--- config.mk ---
export PLATFORM = ihp-sg13g2
export DESIGN_NAME = aes_round_ctrl
export DESIGN_NICKNAME = d
export VERILOG_FILES = /design/src/rtl/aes_round_ctrl.sv
export SDC_FILE = /design/constraint.sdc
export NUM_CORES = 1
export LEC_CHECK = 0
export ABC_AREA = 1
export ABC_CLOCK_PERIOD_IN_PS = 2000
export BUFFER_PORTS_ARGS = -buffer_cell sg13g2_buf_1
export CAP_MARGIN = 5
export CELL_PAD_IN_SITES_DETAIL_PLACEMENT = 1
export CELL_PAD_IN_SITES_GLOBAL_PLACEMENT = 1
export CORE_AREA = 18 18 81 84
export CTS_CLUSTER_SIZE = 6
export DETAILED_ROUTE_END_ITERATION = 7
export DIE_AREA = 0 0 99 102
export PLACE_DENSITY = 0.64
export SLEW_MARGIN = 20
export SYNTH_ARGS = -nofsm -noshare
export SYNTH_HDL_FRONTEND = slang
export SYNTH_SLANG_ARGS = --single-unit
--- constraint.sdc ---
create_clock -name clk -period 2 [get_ports clk]
set_input_delay 0.2 -clock clk [delete_from_list [all_inputs] [get_ports clk]]
set_output_delay 0.2 -clock clk [all_outputs]
set_load 0.005 [all_outputs]
--- src/rtl/aes_round_ctrl.sv ---
// aes_round_ctrl: AES round sequencer driving an external iterative round datapath.
// Ports: clk, rst (sync, active-high); key_ready, in_valid/in_ready accept a block, state_load loads it;
// round_en captures a round result, round_num selects round/key, sel_init/sel_final pick round 0 / last round;
// out_valid/out_ready hand off the ciphertext; busy is high outside IDLE.
// Optional AES_ROUND_CTRL_ABORT_EN adds input abort, which drops the block in flight and returns to IDLE.
module aes_round_ctrl #(
  parameter int ROUND_LAT  = 1,
  parameter int NUM_ROUNDS = 10
) (
  input  logic       clk,
  input  logic       rst,
  input  logic       key_ready,
  input  logic       in_valid,
  output logic       in_ready,
  output logic       state_load,
  output logic       round_en,
  output logic [3:0] round_num,
  output logic       sel_init,
  output logic       sel_final,
  output logic       out_valid,
  input  logic       out_ready,
`ifdef AES_ROUND_CTRL_ABORT_EN
  input  logic       abort,
`endif
  output logic       busy
);
  typedef enum logic [2:0] {IDLE, INIT, ROUND, FINAL, DONE} state_t;
  state_t state, next;
  logic [2:0] cnt;
  logic last, kill, timed;
  assign last  = cnt == 3'(ROUND_LAT - 1);
  assign timed = state == ROUND || state == FINAL;
`ifdef AES_ROUND_CTRL_ABORT_EN
  assign kill = abort && state != IDLE;
`else
  assign kill = 1'b0;
`endif
  always_ff @(posedge clk) begin
    if (rst) begin
      state     <= IDLE;
      round_num <= 4'd0;
      cnt       <= 3'd0;
    end else begin
      state     <= next;
      cnt       <= (timed && !kill && !last) ? cnt + 3'd1 : 3'd0;
      round_num <= state_load ? 4'd0 : state == INIT ? 4'd1 :
                   (round_en && state == ROUND) ? round_num + 4'd1 : round_num;
    end
  end
  always_comb begin
    next = state;
    case (state)
      IDLE:    next = state_load ? INIT : IDLE;
      INIT:    next = ROUND;
      ROUND:   next = (last && round_num == 4'(NUM_ROUNDS - 1)) ? FINAL : ROUND;
      FINAL:   next = last ? DONE : FINAL;
      DONE:    next = out_ready ? IDLE : DONE;
      default: next = IDLE;
    endcase
    if (kill) next = IDLE;
  end
  always_comb begin
    in_ready   = !rst && state == IDLE && key_ready;
    state_load = in_valid && in_ready;
    round_en   = !kill && (state == INIT || (timed && last));
    sel_init   = state == INIT;
    sel_final  = state == FINAL;
    out_valid  = state == DONE;
    busy       = state != IDLE;
  end
endmodule

# ---- Word level (Yosys, flattened, before mapping)
# Index checks and enable logic that the tools add are counted.
dict set report totals {
  reg_bits 10
  output_inout_bits 11
  wordCells 37
  inputBits 5
}
dict set report classes {
  n_eq_ne 5
  n_addsub 2
  reduce_logical 18
  n_mux 7
  bitwise 1
}
# op count
set op_table {}
lappend op_table {{$pmux 3 s5} 1}
lappend op_table {{$logic_and 1x1->1} 7}
lappend op_table {{$eq 3x2->1 const B} 2}
lappend op_table {{$logic_not 3->1} 2}
lappend op_table {{$mux 3} 2}
lappend op_table {{$add 4x1->4 const B} 1}
lappend op_table {{$eq 4x4->1 const B} 1}
lappend op_table {{$mux 1} 4}
lappend op_table {{$reduce_or 2->1} 2}
lappend op_table {{$add 3x1->3 const B} 1}
lappend op_table {{$eq 3x1->1 const B} 1}
lappend op_table {{$eq 3x3->1 const B} 1}
lappend op_table {{$reduce_bool 3->1} 1}
lappend op_table {{$reduce_or 3->1} 1}
lappend op_table {{$logic_not 1->1} 2}
lappend op_table {{$logic_or 1x1->1} 2}
lappend op_table {{$reduce_bool 2->1} 1}
lappend op_table {{$not 1->1} 1}

# ---- Longest topological paths before layout
dict set report logic_depth {
  depth_word 7
  depth_mapped 6
  mapped_depth_nobuf 6
}

# ---- Worst setup path before layout
# No wires, ideal clock.
dict set report synth_path {
  path_kind {flip-flop to flip-flop}
  startpoint {register state[1]}
  endpoint {register round_num[0]}
  path_slack_ps 1256
  setup_ps 121
  synth_period_minus_slack_ps 744
  path_stages_with_launch 7
  arrival_ps 623
  t_required_ps 1879
  n_path_buf 0
  cell_sequence {dfrbpq_1 -> inv_4 -> nor3_2 -> nand2_2 -> nand2_1 -> nand2_2 -> a21oi_2}
}
dict set report synth_via {
  elab_chain_cells 6
  elab_cells_between_ends 14
  classes_between {eq/ne (3); mux (1); reduce/logical (10)}
}
# element line
set synth_rtl {}
lappend synth_rtl {{start, declared} 28} ;# state_t state, next;
lappend synth_rtl {{start signal, assigned} 44} ;# state <= next;
lappend synth_rtl {{$eq 3x2->1 (on tied branches)} {32, 47}}
lappend synth_rtl {{$logic_or 1x1->1} 32} ;# assign timed = state == ROUND || state == FINAL;
lappend synth_rtl {{$logic_and 1x1->1} 65} ;# round_en = !kill && (state == INIT || (timed && last));
lappend synth_rtl {{$logic_or 1x1->1} 65}
lappend synth_rtl {{$logic_and 1x1->1} 47} ;# (round_en && state == ROUND) ? round_num + 4'd1 : round_num;
lappend synth_rtl {{$reduce_bool 2->1 (no source line)} --}
lappend synth_rtl {{end signal, assigned} 46} ;# round_num <= state_load ? 4'd0 : state == INIT ? 4'd1 :
lappend synth_rtl {{end, declared} 17} ;# output logic [3:0] round_num,
# Parallel ways exist; a longest one is shown, timed or not.
# A chain may end at the register's enable or synchronous reset.

# ---- Worst setup path after layout
dict set report layout_path {
  startpoint {register state[1]}
  endpoint {output round_en}
}
dict set report layout_via {
  elab_chain_cells 4
  elab_cells_between_ends 6
  classes_between {eq/ne (3); reduce/logical (3)}
}
# element line
set layout_rtl {}
lappend layout_rtl {{$eq 3x2->1} 32}
lappend layout_rtl {{$logic_or 1x1->1} 32}
lappend layout_rtl {{$logic_and 1x1->1} 65}
lappend layout_rtl {{$logic_or 1x1->1 (*)} 65}
lappend layout_rtl {{end, declared} 16} ;# output logic round_en,
# Every way passes the cells marked *; elsewhere a longest branch is shown, timed or not.

==> results.txt <==
GRT Overall Usage: 3.15%
num ports: 16
CP max FO: 6
Peak VDD IR: 0.00181 V
Die W: 99 µm
setup violators final: 0
number of synthesis warnings: 1
ANT nets after route: 0
Hold Path Class: input port to flop
vias: 518
GR Util Metal3: 3.90%
multi-input logic area: 537 µm²
post-synthesis sequential area ratio: 44.1%
Max-slew headroom: 89.1%
DIE AREA: 10100 µm²
worst r2r path cells: 4
PostCTS Resize Cnt: 0
Final Critical Period: 1100 ps
count of different cell masters after synthesis: 21
Leak: 161 nW
first-pass GRT wire length: 3.40 mm
max-slew violation count: 0
Crit Path Class: flop to output port
PD cells: 282 nW/µm²
# placed instances: 100
cts hold-fix bufs: 0
Final Cycle Share: 55.2%
max cap viols: 0
DRT Wirelength: 2.11 mm
GRT Max-Usage Layer: Metal2
placer's final routability congestion estimate: 0.436
Post-Route Setup TNS: 0 ps
Place WS: 1070 ps
Post-Syn Area: 1110 µm²
CTS tree: built
n_diodes: 0
clk root buf: buf_2
Data required, critical path: 1800 ps
FF/Latch Area: 490 µm²
num tapcells: 0
DRT iter0 DRCs: 22
Final Non-Filler Cells: 103
port bufs: 15
drt wl/cell: 20.5 µm
Area Overhead vs Synth: 18.1%
Worst Path Arrival: 900 ps
worst slew pin tran: 274 ps
fraction of layout cells with a size suffix above 1: 20.4%
Initial Util: 27.7%
nets: 110
vias in the first global route: 531
number of clock sinks: 10
Max Fclk: 906 MHz
CP startpoint kind: flop
initial antenna violation count: 0
Final Skew: 1.10 ps
clock slew at reported path FFs: 60 ps
Die Height: 102 µm
# H-tree levels: 1
Metal4 usage: 0%
Via density: 5.03
RSZ-0062 raised after global routing: no
status: finished clean
GR Overflow Total: 0
drt first pass iters: 4
fillers: 312
Pwr Total: 0.000370 W
DRC: 0
Core Box Area: 4010 µm²
Worst-Skew Late Latency: 160 ps
Worst setup EP type: output port
Gate Count Post-Synth: 76
total CTS buffers: 3
Final Hold Fails: 0
Metal2 global-route usage: 9.26%
Synth Register Bits: 10
Core Rows: 17
HPWL after detailed placement: 1.81 mm
largest net degree at the start of global routing: 8
Setup Fix Bufs, Post-CTS: 0
fin worst setup slack: 897 ps
hold path depth: 4
clk buf depth: 2
syn_area_per_cell: 14.6 µm²
pins over their fanout limit: 0
## placed cells by master, fill, tap and decap left out
cell / instances
buf_1: 15
nor2_1: 11
dfrbpq_1: 10
tiehi: 10
nand2_1: 7
nand2_2: 6
inv_1: 6
nand3_1: 6
a21oi_1: 5
nor2_2: 4
nor3_2: 3
nor3_1: 3
xnor2_1: 3
buf_2: 3
inv_2: 2
o21ai_1: 2
inv_8: 1
inv_4: 1
a21oi_2: 1
a22oi_1: 1
nand4_1: 1
xor2_1: 1
nor2b_1: 1
## state kept, by name, summed over array words and instances, names as in the netlist
| register | flops |
|---|---|
| state | 3 |
| round_num | 4 |
| cnt | 3 |
## worst max-delay path, stage by stage (launching register included)
cell	delay [ps]
dfrbpq_1	270
inv_4	50
nand3_1	240
o21ai_1	100
buf_1	100
## layer usage
metal   wire length (µm)  vias up
Metal2              1330      220
Metal4                 0        0
Metal5                 0        -
Metal3               776        0
Metal1                 -      298
## cells in the mapped netlist
master    count  area [µm²]
nand3_1       6        54.4
xnor2_1       3        43.5
xor2_1        1        14.5
inv_8         1        18.1
nor3_2        3        49.0
a22oi_1       1        10.8
nor2_2        4        43.5
tiehi         1        7.26
o21ai_1       2        18.1
a21oi_1       5        45.4
nor2_1       11        79.8
a21oi_2       1        14.5
inv_1         6        32.7
nand4_1       1        10.9
nand2_1       7        50.8
nor3_1        3        27.2
inv_2         2        14.5
dfrbpq_1     10         490
inv_4         1        10.9
nor2b_1       1        9.07
nand2_2       6        65.3
## cell families after synthesis
group / Yosys count / share of synthesized area, %
simple gates: 42 / 35.1
buf+inv: 10 / 6.86
other cells: 1 / 0.654
flops: 10 / 44.1
xor+xnor: 4 / 5.23
compound gates: 9 / 8.00
## area by class of cell
| class | count | area share (%) |
|---|---|---|
| Multi-Input combinational cell | 55 | 40.9 |
| Clock buffer | 3 | 2.07 |
| Tie cell | 10 | 5.53 |
| Timing Repair Buffer | 15 | 8.30 |
| Sequential cell | 10 | 37.3 |
| Inverter | 10 | 5.81 |
## power breakdown
group	switching, W	internal, W
registers	0.00000279	0.000271
clock network	0.0000425	0.0000299
logic	0.0000154	0.00000826
## final timing paths
check,from,endpoint,slack (ps)
max,state[1],round_en,900
min,rst,round_num[0],260
max reg2reg,state[1],round_num[2],1110
min reg2reg,cnt[0],cnt[0],320
## stage by stage
stage / hold slack (ps) / instance area (µm²) / utilization, %
final: 260 / 1310 / 32.7
after global routing: 269 / 1310 / 32.7
after CTS: 247 / 1310 / 32.7
after detailed placement: 307 / 1280 / 32.0
after global placement: 306 / 1280 / 32.0
after floorplan: 281 / 1180 / -
No activity file was read; power rests on OpenSTA's default activity.
